`src/rtl/mixcolumns_seq.sv`:
```
// Sequenced AES forward MixColumns: one table read per byte, XOR-combine.
// Start/busy/done handshake; 18-cycle latency from acceptance to done.
module mixcolumns_seq (
  input  logic         clock,
  input  logic         resetn,
  input  logic         start,
  input  logic [127:0] din,
  output logic [127:0] dout,
  output logic         busy,
  output logic         done,
  output logic [7:0]   rom_add,
  output logic         rom_en,
  input  logic [15:0]  rom_dout
);

  localparam logic [1:0] IDLE  = 2'd0;
  localparam logic [1:0] RUN   = 2'd1;
  localparam logic [1:0] DRAIN = 2'd2;
  localparam logic [1:0] COMB  = 2'd3;

  logic [1:0]   st;
  logic [3:0]   cnt;
  logic [127:0] state_reg;
  logic [15:0]  cap [16];
  logic [127:0] mixed;

  function automatic logic [7:0] byte_of(
    input logic [127:0] v,
    input logic [3:0]   i
  );
    logic [3:0] j;
    j = 4'd15 - i;
    return v[{j, 3'b000} +: 8];
  endfunction

  // Table request: only during RUN, addressed by the current byte.
  always_comb begin
    rom_en  = 1'b0;
    rom_add = 8'h00;
    if (st == RUN) begin
      rom_en  = 1'b1;
      rom_add = byte_of(state_reg, cnt);
    end
  end

  // Column combine from captured {2x,3x} words and raw bytes.
  always_comb begin
    logic [7:0] a  [4];
    logic [7:0] t2 [4];
    logic [7:0] t3 [4];
    mixed = '0;
    for (int c = 0; c < 4; c++) begin
      for (int r = 0; r < 4; r++) begin
        a[r]  = state_reg[8*(15-(4*c+r)) +: 8];
        t2[r] = cap[4*c+r][15:8];
        t3[r] = cap[4*c+r][7:0];
      end
      mixed[8*(15-4*c)     +: 8] = t2[0] ^ t3[1] ^ a[2]  ^ a[3];
      mixed[8*(15-4*c-1)   +: 8] = a[0]  ^ t2[1] ^ t3[2] ^ a[3];
      mixed[8*(15-4*c-2)   +: 8] = a[0]  ^ a[1]  ^ t2[2] ^ t3[3];
      mixed[8*(15-4*c-3)   +: 8] = t3[0] ^ a[1]  ^ a[2]  ^ t2[3];
    end
  end

  // Sequencer: accept, issue 16 reads, drain last word, combine.
  always_ff @(posedge clock or negedge resetn) begin
    if (!resetn) begin
      st        <= IDLE;
      cnt       <= 4'd0;
      state_reg <= '0;
      dout      <= '0;
      busy      <= 1'b0;
      done      <= 1'b0;
      for (int i = 0; i < 16; i++) cap[i] <= 16'h0000;
    end else begin
      done <= 1'b0;
      case (st)
        IDLE: begin
          if (start) begin
            state_reg <= din;
            cnt       <= 4'd0;
            busy      <= 1'b1;
            st        <= RUN;
          end
        end
        RUN: begin
          cnt <= cnt + 4'd1;
          if (cnt != 4'd0) cap[cnt - 4'd1] <= rom_dout;
          if (cnt == 4'd15) st <= DRAIN;
        end
        DRAIN: begin
          cap[15] <= rom_dout;
          st      <= COMB;
        end
        default: begin
          dout <= mixed;
          done <= 1'b1;
          busy <= 1'b0;
          st   <= IDLE;
        end
      endcase
    end
  end

endmodule

```
`config.mk`:
```
export PLATFORM = asap7
export DESIGN_NAME = mixcolumns_seq
export DESIGN_NICKNAME = d
export VERILOG_FILES = /design/src/rtl/mixcolumns_seq.sv
export SDC_FILE = /design/constraint.sdc
export NUM_CORES = 1
export LEC_CHECK = 0
export ABC_AREA = 1
export BUFFER_PORTS_ARGS = -buffer_cell BUFx2_ASAP7_75t_R
export CORE_MARGIN = 1.2
export CORE_UTILIZATION = 61
export CORNER = BC
export CTS_BUF_LIST = BUFx8_ASAP7_75t_R BUFx16f_ASAP7_75t_R
export CTS_CLUSTER_SIZE = 25
export DETAILED_ROUTE_END_ITERATION = 10
export PLACE_DENSITY = 0.83
export SLEW_MARGIN = 20
export SYNTH_ARGS = -nofsm -noshare
export SYNTH_HDL_FRONTEND = slang
export SYNTH_SLANG_ARGS = --single-unit
```
`constraint.sdc`:
```
# times in ps, capacitances in fF
create_clock -name clock -period 277 [get_ports clock]
set_input_delay 83.1 -clock clock [delete_from_list [all_inputs] [get_ports clock]]
set_output_delay 83.1 -clock clock [all_outputs]
set_load 2 [all_outputs]
```
`asap7_excerpts/config.mk`:
```
# From asap7/config.mk (excerpt)
# A value set with ?= is a default, which the design's own settings replace.
export DONT_USE_CELLS          = *x1p*_ASAP7* *xp*_ASAP7*
export DONT_USE_CELLS          += SDF* ICG*
export MIN_ROUTING_LAYER       ?= M2
export MIN_CLK_ROUTING_LAYER   ?= M4
export MAX_ROUTING_LAYER       ?= M7
```
`asap7_excerpts/tech.lef`:
```
# From asap7/lef/asap7_tech_1x_201209.lef (excerpt)
LAYER M1
  TYPE ROUTING ;
  DIRECTION VERTICAL ;
  PITCH 0.036 ;
  WIDTH 0.018 ;
END M1
LAYER M2
  TYPE ROUTING ;
  DIRECTION HORIZONTAL ;
  WIDTH 0.018 ;
  PITCH 0.045 0.036 ;
END M2
LAYER M3
  TYPE ROUTING ;
  DIRECTION VERTICAL ;
  PITCH 0.036 ;
  WIDTH 0.018 ;
END M3
LAYER M4
  TYPE ROUTING ;
  DIRECTION HORIZONTAL ;
  PITCH 0.048 ;
  WIDTH 0.024 ;
END M4
LAYER M5
  TYPE ROUTING ;
  DIRECTION VERTICAL ;
  PITCH 0.048 ;
  WIDTH 0.024 ;
END M5
LAYER M6
  TYPE ROUTING ;
  DIRECTION HORIZONTAL ;
  PITCH 0.064 ;
  WIDTH 0.032 ;
END M6
LAYER M7
  TYPE ROUTING ;
  DIRECTION VERTICAL ;
  PITCH 0.064 ;
  WIDTH 0.032 ;
  TYPE ROUTING ;
  DIRECTION VERTICAL ;
END M7
# From asap7/lef/asap7sc7p5t_28_R_1x_220121a.lef (excerpt)
SITE asap7sc7p5t
  CLASS CORE ;
  SIZE 0.054 BY 0.270 ;
END asap7sc7p5t
```
`asap7_excerpts/setRC.tcl`:
```
# From asap7/setRC.tcl (excerpt)
# kohm/um and fF/um, for estimates until the routed wires are extracted.
set_layer_rc -layer M2 -resistance 4.62311E-02 -capacitance 1.84542E-01
set_layer_rc -layer M3 -resistance 3.63251E-02 -capacitance 1.53955E-01
set_layer_rc -layer M4 -resistance 2.03083E-02 -capacitance 1.89434E-01
set_layer_rc -layer M5 -resistance 1.93005E-02 -capacitance 1.71593E-01
set_layer_rc -layer M6 -resistance 1.18619E-02 -capacitance 1.76146E-01
set_layer_rc -layer M7 -resistance 1.25311E-02 -capacitance 1.47030E-01
set_wire_rc -signal -resistance 3.23151E-02 -capacitance 1.73323E-01
set_wire_rc -clock -resistance 5.13971E-02 -capacitance 1.44549E-01
```
`asap7_excerpts/cells.lib`:
```
/* Parts of the Liberty data used for synthesis and timing (excerpt, values as in the source). It
   holds, for a selection of cell families, the type with the most total area after synthesis of run
   1. It also covers part of the worst setup path after synthesis of run 1. Delay tables are given
   for some arcs of that path, cut to the rows and columns near its slews and loads. Further tables
   are examples, with their first few index points only. Units and nominal conditions, the same in
   each file, are given once. Other cells, attributes and tables are omitted. */
/* asap7/lib/NLDM/asap7sc7p5t_AO_RVT_FF_nldm_211120.lib.gz */
library (asap7sc7p5t_AO_RVT_FF_nldm_211120) {
  delay_model : table_lookup;
  capacitive_load_unit (1,ff);
  leakage_power_unit : "1pW";
  time_unit : "1ps";
  voltage_unit : "1V";
  nom_temperature : 0;
  nom_voltage : 0.77;
  operating_conditions (PVT_0P77V_0C) {
    process : 1;
    temperature : 0;
    voltage : 0.77;
  }
  lu_table_template (delay_template_7x7_x1) {
    variable_1 : input_net_transition;
    variable_2 : total_output_net_capacitance;
  }
  cell (AO21x1_ASAP7_75t_R) {
    area : 0.08748;
    leakage_power () {
      value : 82.0151;
    }
    pin (Y) {
      direction : output;
      function : "(A1 * A2) + (B)";
    }
    pin (A1) {
      direction : input;
      capacitance : 0.620008;
      rise_capacitance : 0.620008;
      fall_capacitance : 0.611597;
    }
    pin (A2) {
      direction : input;
      capacitance : 0.634173;
      rise_capacitance : 0.634173;
      fall_capacitance : 0.634001;
    }
    pin (B) {
      direction : input;
      capacitance : 0.634463;
      rise_capacitance : 0.626818;
      fall_capacitance : 0.634463;
    }
  }
  cell (AOI21x1_ASAP7_75t_R) {
    area : 0.11664;
    pin (Y) {
      direction : output;
      function : "(!A1 * !B) + (!A2 * !B)";
      timing () {
        related_pin : "A1";
        timing_sense : negative_unate;
        timing_type : combinational;
        cell_fall (delay_template_7x7_x1) {
          index_1 ("5, 10, 20");
          index_2 ("1.44, 2.88, 5.76");
          values ( \
            "7.81533, 10.717, 16.4825", \
            "9.24866, 12.1756, 17.986", \
            "11.6772, 15.1407, 21.0177" \
          );
        }
      }
    }
    pin (A1) {
      direction : input;
      capacitance : 1.23979;
      rise_capacitance : 1.22328;
      fall_capacitance : 1.23979;
    }
    pin (A2) {
      direction : input;
      capacitance : 1.08977;
      rise_capacitance : 1.08884;
      fall_capacitance : 1.08977;
    }
    pin (B) {
      direction : input;
      capacitance : 1.24162;
      rise_capacitance : 1.24162;
      fall_capacitance : 1.23913;
    }
  }
}
/* asap7/lib/NLDM/asap7sc7p5t_INVBUF_RVT_FF_nldm_220122.lib.gz */
library (asap7sc7p5t_INVBUF_RVT_FF_nldm_211120) {
  lu_table_template (delay_template_7x7_x1) {
    variable_1 : input_net_transition;
    variable_2 : total_output_net_capacitance;
  }
  cell (BUFx2_ASAP7_75t_R) {
    area : 0.0729;
    pin (Y) {
      direction : output;
      function : "A";
      timing () {
        related_pin : "A";
        timing_sense : positive_unate;
        timing_type : combinational;
        cell_rise (delay_template_7x7_x1) {
          index_1 ("20, 40");
          index_2 ("5.76, 11.52, 23.04");
          values ( \
            "23.4934, 31.2509, 46.5124", \
            "27.2907, 35.1222, 50.3904" \
          );
        }
      }
    }
    pin (A) {
      direction : input;
      capacitance : 0.577042;
      rise_capacitance : 0.577042;
      fall_capacitance : 0.576706;
    }
  }
  cell (INVx1_ASAP7_75t_R) {
    area : 0.04374;
    pin (Y) {
      direction : output;
      function : "!A";
      timing () {
        related_pin : "A";
        timing_sense : negative_unate;
        timing_type : combinational;
        cell_rise (delay_template_7x7_x1) {
          index_1 ("5, 10, 20");
          index_2 ("2.88, 5.76");
          values ( \
            "10.9386, 18.4988", \
            "12.5882, 20.1878", \
            "16.0743, 23.6779" \
          );
        }
      }
    }
    pin (A) {
      direction : input;
      capacitance : 0.683716;
      rise_capacitance : 0.683678;
      fall_capacitance : 0.683716;
    }
  }
}
/* asap7/lib/NLDM/asap7sc7p5t_OA_RVT_FF_nldm_211120.lib.gz */
library (asap7sc7p5t_OA_RVT_FF_nldm_211120) {
  lu_table_template (delay_template_7x7_x1) {
    variable_1 : input_net_transition;
    variable_2 : total_output_net_capacitance;
  }
  cell (OAI21x1_ASAP7_75t_R) {
    area : 0.11664;
    pin (Y) {
      direction : output;
      function : "(!A1 * !A2) + (!B)";
      timing () {
        related_pin : "A2";
        timing_sense : negative_unate;
        timing_type : combinational;
        cell_rise (delay_template_7x7_x1) {
          index_1 ("10, 20, 40");
          index_2 ("0.72, 1.44, 2.88");
          values ( \
            "8.79694, 10.7015, 14.4116", \
            "10.6223, 12.7978, 16.8088", \
            "13.2696, 15.9262, 20.5735" \
          );
        }
      }
    }
    pin (A1) {
      direction : input;
      capacitance : 1.23921;
      rise_capacitance : 1.23921;
      fall_capacitance : 1.22492;
    }
    pin (A2) {
      direction : input;
      capacitance : 1.07892;
      rise_capacitance : 1.07761;
      fall_capacitance : 1.07892;
    }
    pin (B) {
      direction : input;
      capacitance : 1.37889;
      rise_capacitance : 1.37827;
      fall_capacitance : 1.37889;
    }
  }
}
/* asap7/lib/NLDM/asap7sc7p5t_SIMPLE_RVT_FF_nldm_211120.lib.gz */
library (asap7sc7p5t_SIMPLE_RVT_FF_nldm_250407) {
  power_lut_template (power_template_7x7) {
    variable_1 : input_transition_time;
    variable_2 : total_output_net_capacitance;
  }
  cell (XOR2x2_ASAP7_75t_R) {
    area : 0.16038;
    cell_leakage_power : 157.72;
    leakage_power () {
      value : 157.72;
    }
    pin (Y) {
      direction : output;
      function : "(A * !B) + (!A * B)";
      internal_power () {
        related_pin : "B";
        rise_power (power_template_7x7) {
          index_1 ("5, 10, 20");
          index_2 ("1.44, 2.88, 5.76");
          values ( \
            "1.3127, 1.32641, 1.34903", \
            "1.30027, 1.31675, 1.33465", \
            "1.29323, 1.30869, 1.32874" \
          );
        }
      }
    }
    pin (A) {
      direction : input;
      capacitance : 0.995826;
      rise_capacitance : 0.918719;
      fall_capacitance : 0.995826;
    }
    pin (B) {
      direction : input;
      capacitance : 1.08174;
      rise_capacitance : 1.08174;
      fall_capacitance : 1.0752;
    }
  }
}
/* asap7/lib/NLDM/asap7sc7p5t_SEQ_RVT_FF_nldm_220123.lib */
library (asap7sc7p5t_SEQ_RVT_FF_nldm_220123) {
  power_lut_template (passive_power_template_7x1) {
    variable_1 : input_transition_time;
  }
  cell (DFFASRHQNx1_ASAP7_75t_R) {
    area : 0.37908;
    leakage_power () {
      value : 190.671;
    }
    pin (QN) {
      direction : output;
      function : "IQN";
    }
    pin (CLK) {
      direction : input;
      capacitance : 0.503152;
      rise_capacitance : 0.503152;
      fall_capacitance : 0.502958;
      internal_power () {
        when : "(!D * !RESETN * !SETN * !QN)";
        rise_power (passive_power_template_7x1) {
          index_1 ("5, 10, 20");
          values ( \
            "0.3345, 0.32966, 0.324972" \
          );
        }
      }
    }
    pin (D) {
      direction : input;
      capacitance : 0.623429;
      rise_capacitance : 0.623429;
      fall_capacitance : 0.620511;
    }
    pin (RESETN) {
      direction : input;
      capacitance : 0.802909;
      rise_capacitance : 0.802909;
      fall_capacitance : 0.800303;
    }
    pin (SETN) {
      direction : input;
      capacitance : 1.16446;
      rise_capacitance : 1.16211;
      fall_capacitance : 1.16446;
    }
    ff (IQN,IQNN) {
      clear : "!SETN";
      clocked_on : "CLK";
      next_state : "!D";
      preset : "!RESETN";
    }
  }
}
```
* Word level (Yosys, flattened, before mapping)
Index checks and enable logic that the tools add are counted.
** Word-level totals
- Bits in registers :: 520
- Input bits :: 147
- Output and inout port bits :: 139
- Logic and storage cells :: 112
** Operators by class
- Add/sub/neg operators :: 3
- $lt $le $gt $ge :: 2
- Eq/ne operators :: 6
- Shifts and indexed selects :: 1
- Mux-type cells :: 15
- Bitwise logic cells :: 50
- Reduce and logical (&&, ||, !) cells :: 13
** Operators with widths (count)
- XOR 8 bit :: 48
- bitwise mux 256 bit :: 1
- indexed part select 128 x 8 -> 8 bit :: 1
- demux 16 bit (select 4 bit) :: 1
- 2-to-1 mux 16 bit :: 2
- one-hot mux 16 bit (2 select lines) :: 1
- AND reduction 2 bit :: 6
- 2-to-1 mux 8 bit :: 1
- one-hot mux 4 bit (2 select lines) :: 1
- one-hot mux 2 bit (3 select lines) :: 1
- >= comparator 5 bit (second input constant) :: 1
- < comparator 5 x 1 -> 1 bit (second input constant) :: 1
- NOT 4 -> 5 bit :: 1
- adder 4 x 1 -> 4 bit (second input constant) :: 1
- equality test 4 bit (second input constant) :: 1
- 2-to-1 mux 2 bit :: 2
- 2-to-1 mux 4 bit :: 1
- != test 2 x 1 -> 1 bit (second input constant) :: 2
- nonzero test 2 bit :: 2
- nonzero test 4 bit :: 1
- subtractor 4 x 1 -> 4 bit (second input constant) :: 1
- subtractor 4 bit (first input constant) :: 1
- 2-to-1 mux 1 bit :: 3
- OR reduction 3 bit :: 1
- 8 further kinds :: 8

* Longest topological paths before layout
Gate-level depths: netlist of run 1.
- Word-level depth :: 9
- Gate-level depth with buffers :: 10
- Mapped depth without buffers :: 7

* Worst setup path after synthesis of run 1
OpenSTA, ideal clock, no wires.
- Path kind :: register to output
- Start point :: register cnt[0]
- End point :: output rom_add[6]
- Arrival time :: 179.3 ps
- Required time :: 193.9 ps
- Setup slack :: 14.6 ps
- Stages on the path, launching flop included :: 10
- Path through :: DFFASRHQNx1 -> BUFx6f -> INVx1 -> BUFx2 -> BUFx3 -> NOR2x1 -> OAI21x1 -> AOI21x1 -> OAI21x1 -> AOI21x1
** On the way
- Word-level cells in the longest chain between the ends :: 3
** RTL lines
- start: declaration :: line 22 : logic [3:0] cnt;
- start signal: assignment :: line 87 : cnt <= cnt + 4'd1;
- subtractor 4 bit :: line 32 : j = 4'd15 - i;
- indexed part select 128 x 8 -> 8 bit :: line 33 : return v[{j, 3'b000} +: 8];
- 2-to-1 mux 8 bit :: line 40 : if (st == RUN) begin
- end: declaration :: line 11 : output logic [7:0] rom_add,
No other way between the ends.

* Worst setup path after layout of run 1
- Start point :: register cnt[2]
- End point :: output rom_add[2]
The elaborated chain is that of the path after synthesis.

* The excerpt's cells in the synthesized netlist of run 1
** Cells by type
- DFFASRHQNx1 :: count 520, area 197.122 sq um
- XOR2x2 :: count 316, area 50.680 sq um
- AO21x1 :: count 403, area 35.254 sq um
- OAI21x1 :: count 223, area 26.011 sq um
- BUFx2 :: count 131, area 9.550 sq um
- AOI21x1 :: count 73, area 8.515 sq um
- INVx1 :: count 194, area 8.486 sq um
- types not in the excerpt (24) :: count 816, area 92.393 sq um
- all cells :: count 2676, area 428.010 sq um

* Cell delays on the worst setup path before layout of run 1
OpenSTA, ideal clock, no wires.
** Launch
- Path kind :: register to output
- Launch clock arrival :: 0.0 ps
** Arcs
- DFFASRHQNx1 :: pins CLK to QN, edges rise to fall, slew at the input 0.0 ps, fanout 1, load capacitance 1.33 fF, cell delay 38.3 ps
- BUFx6f :: pins A to Y, edges fall to fall, slew at the input 18.3 ps, fanout 5, load capacitance 4.94 fF, cell delay 17.1 ps
- INVx1 :: pins A to Y, edges fall to rise, slew at the input 7.9 ps, fanout 6, load capacitance 3.53 fF, cell delay 13.6 ps
- BUFx2 :: pins A to Y, edges rise to rise, slew at the input 22.8 ps, fanout 10, load capacitance 10.02 fF, cell delay 29.8 ps
- BUFx3 :: pins A to Y, edges rise to rise, slew at the input 32.6 ps, fanout 10, load capacitance 11.04 fF, cell delay 27.6 ps
- NOR2x1 :: pins B to Y, edges rise to fall, slew at the input 25.4 ps, fanout 1, load capacitance 1.08 fF, cell delay 10.8 ps
- OAI21x1 :: pins A2 to Y, edges fall to rise, slew at the input 15.8 ps, fanout 1, load capacitance 1.09 fF, cell delay 10.9 ps
- AOI21x1 :: pins A2 to Y, edges rise to fall, slew at the input 14.6 ps, fanout 1, load capacitance 1.08 fF, cell delay 8.4 ps
- OAI21x1 :: pins A2 to Y, edges fall to rise, slew at the input 14.7 ps, fanout 1, load capacitance 1.22 fF, cell delay 11.1 ps
- AOI21x1 :: pins A1 to Y, edges rise to fall, slew at the input 15.1 ps, fanout 1, load capacitance 2.00 fF, cell delay 11.7 ps
** At the end point
- Arrival time :: 179.3 ps
- Required time :: 193.9 ps
- Setup slack :: 14.6 ps

==> flow_metrics.env, run 1 <==
export IMPL_status="complete, but fails checks"
export IMPL_failed_checks="setup timing"
export IMPL_p_sw_share_pct=40.0
export IMPL_die_area_um2=835
export IMPL_drtIter0Drc=784
export IMPL_tns_ps=-673
export IMPL_period_needed_ps=365
export IMPL_drive_above_1_share_pct=30.1
export IMPL_die_y_um=28.9
export IMPL_ys_seq_area_share_pct=46.1
export IMPL_gr_total_overflow=0
export IMPL_startpoint_type="register"
export IMPL_ant_nets=0
export IMPL_route_m4_wl_mm=1.46
export IMPL_vias_per_cell=7.57
export IMPL_m2Wirelength_mm=2.99
export IMPL_place_congestion=0.636
export IMPL_placed_area_um2=480
export IMPL_synthTopCellsByArea="DFFASRHQNx1 (46%), XOR2x2 (12%), AO21x1 (8.2%), NOR2x1 (6.6%), OAI21x1 (6.1%)"
export IMPL_r2r_end="cap[182]$_DFFE_PN0P_"
export IMPL_yosysUniqueCellTypes=31
export IMPL_wl_m3_mm=5.40
export IMPL_area_growth_pct=15.6
export IMPL_dp_hpwl_mm=7.67
export IMPL_root_buffer="BUFx8"
export IMPL_hold_viol_final=0
export IMPL_r2r_cells=9
export IMPL_synth_top_cell_by_area="DFFASRHQNx1"
export IMPL_cp_max_fo=41
export IMPL_vias=28536
export IMPL_finalSetupViolCount=8
export IMPL_p_leak_uw=0.255
export IMPL_endpoint="rom_add[2]"
export IMPL_drt_pass1_iter_count=4
export IMPL_clkTransAtPathRegs_ps=17
export IMPL_max_freq_mhz=2740
export IMPL_cpMostUsedCell="AOI21x1"
export IMPL_maxCapViolations=0
export IMPL_critPathKind="register to output port"
export IMPL_core_region_area_um2=692
export IMPL_io_pin_count=286
export IMPL_slowest_stage="DFFASRHQNx1"
export IMPL_reg2reg_slack_ps=3
export IMPL_synth_cell_area_um2=428
export IMPL_drc_errors=0
export IMPL_clock_latency_ps=80
export IMPL_yosysWarnings=1
export IMPL_worstSetupEndpointType="output port"
export IMPL_grt_max_degree=63
export IMPL_largest_reg_flops=256
export IMPL_netlist_instances=2676
export IMPL_finalCoreUtilization_pct=71.5
export IMPL_clkPwrFrac_pct=9.5
export IMPL_skew_ps=10.8
export IMPL_slew_viol_final=0
export IMPL_io_buffers=285
export IMPL_path_cells="BUFx6f > AOI21x1 > OAI21x1 > AOI21x1 > BUFx3"
export IMPL_post_drt_wl_per_cell_um=2.74
export IMPL_crit_arrival_ps=282
export IMPL_rows=97
export IMPL_synth_avg_cell_area_um2=0.160
export IMPL_max_slew_worst_pin_slew_ps=165
export IMPL_yosys_top_cells_count="DFFASRHQNx1 (520), AO21x1 (403), NOR2x1 (321), XOR2x2 (316), OAI21x1 (223)"
export IMPL_finalInstanceArea_um2=495
export IMPL_yosysMostFrequentCell="DFFASRHQNx1"
export IMPL_antenna_cells=0
export IMPL_synth_async_reset_ratio_pct=100
export IMPL_grt_pass1_vias=25977
export IMPL_synth_ff_latch_count=520
export IMPL_vdd_drop_max_mv=16.5
export IMPL_slew_limit_headroom_pct=48.4
export IMPL_hold_class="input port to async pin"
export IMPL_layout_cells_non_filler=3769
export IMPL_synthFlopType="DFFASRHQNx1"
export IMPL_grt_pass1_wl_mm=15.2
export IMPL_p_switching_uw=8270
export IMPL_synth_top_area_share_pct=46.1
export IMPL_ctsLongestPathBuffers=3
export IMPL_p_per_area_nw_per_um2=41800
export IMPL_cts_sinks=520
export IMPL_pwr_share_seq_pct=31.4
export IMPL_rsz0062_at_grt="yes"
export IMPL_grt_usage_pct=14.5
export IMPL_h_tree_depth=1
export IMPL_cts_buffers=27
export IMPL_max_stage_delay_ps=58
export IMPL_setup_slack_ps=-87.8
export IMPL_p_int_uw=12400
export IMPL_initial_core_util_pct=61.9
export IMPL_fin_crit_sh_pct=132
export IMPL_r2r_start="cnt[0]$_DFFE_PN0P_"
export IMPL_cts_tree="done"
export IMPL_required_ps=194
export IMPL_crit_start="cnt[2]$_DFFE_PN0P_"
export IMPL_nNetsFinal=3653
export IMPL_fp_dieW_um=28.9
export IMPL_combPwrFrac_pct=59.1
export IMPL_numPlacedInstances=3697
export IMPL_place_ws_ps=2.79
export IMPL_wl_mm=10.3
-- how the worst min path moves through the flow --
stage                     slack (ps)  depth (start not counted)             start                   end
final                             12                          1            resetn  dout[40]$_DFFE_PN0N_
after global routing              10                          1            resetn  dout[40]$_DFFE_PN0N_
after CTS                          9                          1            resetn  dout[33]$_DFFE_PN0N_
after detailed placement          39                          1  busy$_DFFE_PN0P_      busy$_DFFE_PN0P_
after global placement            38                          1  busy$_DFFE_PN0P_      busy$_DFFE_PN0P_
after floorplan                   37                          1  busy$_DFFE_PN0P_      busy$_DFFE_PN0P_
-- cell families after synthesis --
kind of cell / synth area share, %
simple gates: 17.5
other cells: 0.0102
xor+xnor: 13.2
buf+inv: 5.71
flops: 46.1
compound gates: 17.6
-- worst max-delay path: cells and delay by family, from the launching register on --
family,cells,cell delay [ps]
DFF,1,58
buffers and inverters,2,45
AOI/OAI and AO/OA,3,61
-- stage by stage --
step	total power [uW]	hold slack [ps]
2_1_floorplan	16400	37.0
3_3_place_gp	18200	38.4
3_5_place_dp	18400	38.6
4_1_cts	20500	9.48
5_1_grt	21200	9.57
6_report	20700	11.9
-- final cells by class --
type / count / area, um^2
Clock buffer: 30 / 8.75
Clock inverter: 19 / 1.74
Fill cell: 3101 / 197
Inverter: 198 / 8.79
Multi-Input combinational cell: 1781 / 207
Sequential cell: 520 / 197
Tap cell: 243 / 7.09
Tie cell: 520 / 22.7
Timing Repair Buffer: 458 / 41.5
-- layer usage --
metal  track usage, %  vias up  part of all wire [%]
M5               3.80        2                   4.6
M4               4.04      366                    14
M6                  0        0                     0
M2               31.6    15872                    29
M7                  0        -                     0
M1                  -     9681                     -
M3               31.6     2615                    52
-- timing repair --
item | in CTS | in global routing
hold buffers | 0 | 0
gates resized for setup | 26 | 9
setup buffers | 10 | 8
pin swaps | 2 | 23
cloned | 6 | 1
endpoints found under the setup margin | 12 | 28
-- power groups by stage --
stage	combinational [uW]	clock, uW	sequential, uW
2_1_floorplan	10000	0	6330
3_3_place_gp	11700	0	6500
3_5_place_dp	11800	0	6530
4_1_cts	12100	1960	6460
5_1_grt	12600	2040	6550
6_report	12200	1970	6490
-- layout by cell type (no fill, tap or decap), types with 2 or more instances in the layout --
master / Yosys / final
AND2x2: 3 / 3
AND2x4: 2 / 2
AND3x1: 4 / 2
AND3x2: 1 / 2
AND3x4: 1 / 2
AO21x1: 403 / 403
AO32x1: 2 / 2
AOI21x1: 73 / 73
BUFx12f: 6 / 5
BUFx16f: 0 / 26
BUFx2: 131 / 275
BUFx24: 0 / 3
BUFx3: 16 / 120
BUFx4f: 0 / 4
BUFx6f: 17 / 46
BUFx8: 0 / 8
DFFASRHQNx1: 520 / 520
INVx1: 194 / 196
INVx2: 3 / 6
INVx3: 0 / 4
INVx4: 1 / 7
INVx5: 0 / 2
NAND2x1: 168 / 167
NAND2x2: 89 / 90
NAND3x1: 8 / 8
NAND3x2: 40 / 40
NOR2x1: 321 / 317
NOR2x2: 8 / 12
OA21x2: 51 / 51
OAI21x1: 223 / 223
OR5x1: 32 / 32
TIEHIx1: 1 / 520
XNOR2x2: 35 / 35
XOR2x2: 316 / 316
No activity file was read; power rests on OpenSTA's default activity.
==> run 2: changes to the inputs <==
--- a/config.mk
+++ b/config.mk
@@ -13,7 +13,7 @@
 export CTS_BUF_LIST = BUFx8_ASAP7_75t_R BUFx16f_ASAP7_75t_R
 export CTS_CLUSTER_SIZE = 25
 export DETAILED_ROUTE_END_ITERATION = 10
-export PLACE_DENSITY = 0.83
+export PLACE_DENSITY_LB_ADDON = 0.1
 export SLEW_MARGIN = 20
 export SYNTH_ARGS = -nofsm -noshare
 export SYNTH_HDL_FRONTEND = slang
==> flow_metrics.env, run 2 (same netlist as run 1, synthesis figures left out) <==
export IMPL_drive_above_1_share_pct=29.0
export IMPL_initial_core_util_pct=61.9
export IMPL_slowest_stage="DFFASRHQNx1"
export IMPL_holdWs_ps=14.6
export IMPL_cpMostUsedCell="AOI21x1"
export IMPL_fin_crit_sh_pct=124
export IMPL_startpoint_type="register"
export IMPL_rsz0062_at_grt="yes"
export IMPL_area_growth_pct=14.7
export IMPL_p_int_uw=12300
export IMPL_io_pin_count=286
export IMPL_crit_arrival_ps=261
export IMPL_setup_slack_ps=-67.0
export IMPL_worstSetupEndpointType="output port"
export IMPL_wl_mm=10.1
export IMPL_slew_limit_headroom_pct=15.1
export IMPL_vias_per_cell=7.50
export IMPL_drt_pass1_iter_count=4
export IMPL_vias=27907
export IMPL_dp_hpwl_mm=7.41
export IMPL_status="complete, but fails checks"
export IMPL_critPathKind="register to output port"
export IMPL_clkPwrFrac_pct=9.5
export IMPL_wl_m3_mm=5.23
export IMPL_hold_viol_final=0
export IMPL_max_stage_delay_ps=52
export IMPL_die_y_um=28.9
export IMPL_crit_buf_inv=4
export IMPL_tns_ps=-530
export IMPL_failed_checks="setup timing"
export IMPL_finalCoreUtilization_pct=71.0
export IMPL_grt_pass1_vias=25125
export IMPL_pwr_share_seq_pct=32.5
export IMPL_cts_hold_buffers=0
export IMPL_max_freq_mhz=2910
export IMPL_root_buffer="BUFx8"
export IMPL_p_leak_uw=0.253
export IMPL_rows=97
export IMPL_h_tree_depth=1
export IMPL_io_buffers=285
export IMPL_max_slew_worst_pin_slew_ps=272
export IMPL_vdd_drop_max_mv=14.2
export IMPL_slew_viol_final=0
export IMPL_finalSetupViolCount=11
export IMPL_period_needed_ps=344
export IMPL_crit_family="buffers and inverters"
export IMPL_cts_buffers=27
export IMPL_reg2reg_slack_ps=-3
export IMPL_clkTransAtPathRegs_ps=14
export IMPL_antenna_cells=0
export IMPL_required_ps=194
export IMPL_grt_pass1_wl_mm=15.0
export IMPL_grt_max_degree=101
export IMPL_post_drt_wl_per_cell_um=2.71
export IMPL_cts_tree="done"
export IMPL_die_area_um2=835
export IMPL_maxCapViolations=0
export IMPL_p_switching_uw=8100
export IMPL_cp_max_fo=8
export IMPL_ctsLongestPathBuffers=3
export IMPL_drc_errors=0
export IMPL_skew_ps=8.21
export IMPL_p_per_area_nw_per_um2=41600
export IMPL_drtIter0Drc=796
export IMPL_fp_dieW_um=28.9
export IMPL_cp_depth=9
export IMPL_route_m4_wl_mm=1.16
export IMPL_core_region_area_um2=692
export IMPL_path_cells="BUFx3 > BUFx12f > BUFx12f > AOI21x1 > NAND2x1 > AOI21x1 > OAI21x1 > AOI21x1 > BUFx3"
export IMPL_grt_usage_pct=14.3
export IMPL_final_cell_mix="DFFASRHQNx1 (520), TIEHIx1 (520), AO21x1 (403)"
export IMPL_combPwrFrac_pct=58.0
export IMPL_m2Wirelength_mm=3.26
export IMPL_clock_latency_ps=76
export IMPL_gr_total_overflow=0
export IMPL_hold_class="input port to async pin"
export IMPL_p_sw_share_pct=39.7
export IMPL_cts_sinks=520
export IMPL_largest_reg_flops=256
export IMPL_ant_nets=0
export IMPL_nNetsFinal=3606
export IMPL_r2r_cells=6
export IMPL_place_congestion=0.634
## run 2: cell types whose count changed in the layout (fill, tap and decap cells not counted), moves of 3 or more
cell	delta
BUFx3	-45
BUFx6f	-9
NOR2x1	+3
INVx4	-5
BUFx12f	+8
## run 2: power groups by stage
stage                     registers [uW]  clock network (uW)  logic, uW
final                               6630                1930      11800
after global routing                6710                2020      12200
after CTS                           6610                1940      11700
after detailed placement            6680                   0      11400
after global placement              6650                   0      11300
after floorplan                     6330                   0      10000
## run 2: layout make-up
cell class	count	area [um^2]
multi-input combinational	1782	207
timing repair buffer	410	38.2
fill	3436	201
clock inverter	15	0.948
inverter	198	8.78
clock buffer	32	9.10
tie	520	22.7
tap	243	7.09
sequential	520	197
## run 2: what timing repair did
item,4_1_cts,5_1_grt
resized for setup,42,11
setup buffers,9,7
endpoints found under the hold margin,0,0
setup endpoints to repair,9,46
pin swaps,14,17
cloned,8,1
## run 2: path summary, 6_finish.rpt
check                                    from                   endpoint
setup / recovery           cnt[0]$_DFFE_PN0P_                 rom_add[7]
hold reg to reg              busy$_DFFE_PN0P_           busy$_DFFE_PN0P_
max in group asynchronous              resetn  state_reg[80]$_DFFE_PN0P_
hold / removal                         resetn       dout[22]$_DFFE_PN0N_
min in group clock                     din[3]   state_reg[3]$_DFFE_PN0P_
setup reg to reg            st[1]$_DFFE_PN0P_       dout[63]$_DFFE_PN0N_
## run 2: metrics by stage
step,instance area [um^2],instances,power [uW],worst slack (ps)
6_report,491,3720,20400,-67.0
5_1_grt,491,3720,21000,-74.3
4_1_cts,489,3713,20300,-64.5
3_5_place_dp,476,3649,18100,8.75
3_3_place_gp,476,3649,18000,8.52
2_1_floorplan,451,3195,16400,14.6
## run 2: layer usage
layer,part of all wire [%],global-route usage [%],up-vias
M7,0,0,-
M6,0,0,0
M5,4.3,3.57,2
M4,12,2.61,312
M3,52,30.7,2165
M2,32,33.0,15837
M1,-,-,9591
==> run 3: changes to the inputs <==
--- a/config.mk
+++ b/config.mk
@@ -13,8 +13,7 @@
 export CTS_BUF_LIST = BUFx8_ASAP7_75t_R BUFx16f_ASAP7_75t_R
 export CTS_CLUSTER_SIZE = 25
 export DETAILED_ROUTE_END_ITERATION = 10
-export PLACE_DENSITY_LB_ADDON = 0.1
-export SLEW_MARGIN = 20
+export PLACE_DENSITY_LB_ADDON = 0.15
 export SYNTH_ARGS = -nofsm -noshare
 export SYNTH_HDL_FRONTEND = slang
 export SYNTH_SLANG_ARGS = --single-unit
==> flow_metrics.env, run 3 (same netlist as run 1, synthesis figures left out) <==
export IMPL_vias=27972
export IMPL_grt_use_m2_pct=32.6
export IMPL_cts_sinks=520
export IMPL_vias_per_cell=7.46
export IMPL_io_pin_count=286
export IMPL_antenna_cells=0
export IMPL_clock_latency_ps=78
export IMPL_path_cells="BUFx3 > INVx6 > BUFx12f > NOR2x1 > OAI21x1 > AOI21x1 > OAI21x1 > AOI21x1 > BUFx3"
export IMPL_max_freq_mhz=2890
export IMPL_skew_ps=8.45
export IMPL_largest_reg_flops=256
export IMPL_cts_tree="done"
export IMPL_critPathKind="register to output port"
export IMPL_cts_hold_buffers=0
export IMPL_final_cell_mix="DFFASRHQNx1 (520), TIEHIx1 (520), AO21x1 (403)"
export IMPL_ctsLongestPathBuffers=3
export IMPL_slew_limit_headroom_pct=59.5
export IMPL_rsz0062_at_grt="yes"
export IMPL_root_buffer="BUFx8"
export IMPL_fp_dieW_um=28.9
export IMPL_setup_slack_ps=-69.6
export IMPL_drt_pass1_iter_count=4
export IMPL_grt_max_degree=84
export IMPL_drtIter0Drc=712
export IMPL_crit_family="buffers and inverters"
export IMPL_holdWs_ps=6.54
export IMPL_drc_errors=0
export IMPL_failed_checks="setup timing"
export IMPL_dp_hpwl_mm=7.61
export IMPL_slowest_stage="DFFASRHQNx1"
export IMPL_crit_buf_inv=4
export IMPL_io_buffers=285
export IMPL_startpoint_type="register"
export IMPL_grt_use_m3_pct=31.4
export IMPL_fin_crit_sh_pct=125
export IMPL_grt_usage_pct=14.4
export IMPL_nNetsFinal=3631
export IMPL_place_congestion=0.614
export IMPL_area_growth_pct=15.2
export IMPL_max_slew_worst_pin_slew_ps=130
export IMPL_core_region_area_um2=692
export IMPL_tns_ps=-543
export IMPL_slew_viol_final=0
export IMPL_cts_buffers=28
export IMPL_worstSetupEndpointType="output port"
export IMPL_required_ps=194
export IMPL_ant_nets=0
export IMPL_grt_use_m4_pct=2.94
export IMPL_multiInputGateArea_um2=207
export IMPL_m2Wirelength_mm=3.18
export IMPL_p_per_area_nw_per_um2=41700
export IMPL_die_area_um2=835
export IMPL_wl_m3_mm=5.32
export IMPL_power_total_uw=20600
export IMPL_max_stage_delay_ps=48
export IMPL_drive_above_1_share_pct=29.6
export IMPL_hold_class="input port to async pin"
export IMPL_p_leak_uw=0.254
export IMPL_initial_core_util_pct=61.9
export IMPL_crit_arrival_ps=264
export IMPL_grt_pass1_vias=25629
export IMPL_h_tree_depth=1
export IMPL_wl_mm=10.2
export IMPL_finalSetupViolCount=8
export IMPL_cp_max_fo=10
export IMPL_clkTransAtPathRegs_ps=16
export IMPL_seq_area_um2=197
export IMPL_status="complete, but fails checks"
export IMPL_maxCapViolations=0
export IMPL_period_needed_ps=347
export IMPL_die_y_um=28.9
export IMPL_rows=97
export IMPL_nFillCells=3471
export IMPL_hold_viol_final=0
export IMPL_gr_total_overflow=0
export IMPL_vdd_drop_max_mv=16.3
export IMPL_route_m4_wl_mm=1.25
export IMPL_grt_pass1_wl_mm=15.1
export IMPL_post_drt_wl_per_cell_um=2.72
export IMPL_gr_max_usage_layer="M2"
run 3: changes by cell type in the layout (fill, tap and decap cells not counted), sizes merged:
cell	delta
NOR2	-1
INV	+5
BUF	+25
run 3: metrics by stage:
stage | area [um^2] | setup slack [ps] | std cells | util, %
after floorplan | 451 | 14.6 | 3195 | -
after global placement | 479 | 8.55 | 3683 | 69.2
after detailed placement | 479 | 8.40 | 3683 | 69.2
final | 493 | -69.6 | 3749 | 71.3
after global routing | 493 | -80.6 | 3749 | 71.3
after CTS | 492 | -72.0 | 3747 | 71.2
run 3: path summary, 6_finish.rpt:
| path | start | to | slack [ps] | depth (start not counted) |
|---|---|---|---|---|
| worst max-delay path | cnt[0]$_DFFE_PN0P_ | rom_add[4] | -70 | 9 |
| worst min-delay path | resetn | state_reg[59]$_DFFE_PN0P_ | 7 | 1 |
| max in group asynchronous | resetn | dout[64]$_DFFE_PN0N_ | 175 | 2 |
| min in group clock | din[82] | state_reg[82]$_DFFE_PN0P_ | 14 | 2 |
| worst min register to register | busy$_DFFE_PN0P_ | busy$_DFFE_PN0P_ | 39 | 1 |
| worst max register to register | cnt[0]$_DFFE_PN0P_ | cap[155]$_DFFE_PN0P_ | 3 | 10 |
run 3: worst register-to-register path, delay by kind of cell (launching register included):
| family | cells | stage delay (ps) |
|---|---|---|
| flip-flops | 1 | 48 |
| buffers and inverters | 4 | 81 |
| AND/OR/NAND/NOR | 5 | 78 |
| AO/OA/AOI/OAI | 1 | 54 |
run 3: what timing repair did:
item | in CTS | in global routing
cloned | 5 | 1
endpoints found under the setup margin | 9 | 24
pin swaps | 16 | 8
setup buffers | 7 | 1
resized for setup | 37 | 7
run 3: power breakdown:
part / internal (uW) / switching, uW / leakage, uW
clock network: 998 / 1030 / 0.0103
logic: 6390 / 5560 / 0.183
registers: 4990 / 1600 / 0.0607
total: 12400 / 8180 / 0.254
run 3: per-layer routing:
| layer | part of all wire (%) | up-vias |
|---|---|---|
| M1 | - | 9641 |
| M2 | 31 | 15815 |
| M3 | 52 | 2172 |
| M4 | 12 | 336 |
| M5 | 4.2 | 8 |
| M6 | 0.098 | 0 |
| M7 | 0 | - |
run 3: layout make-up:
| class | count | share of cell area (%) |
|---|---|---|
| repair buffers | 435 | 8.08 |
| inverters | 198 | 1.79 |
| well taps | 243 | 1.44 |
| multi-input cells | 1781 | 41.9 |
| tie cells | 520 | 4.61 |
| clock buffers | 32 | 1.90 |
| clock inverters | 20 | 0.284 |
| flip-flops and latches | 520 | 40.0 |
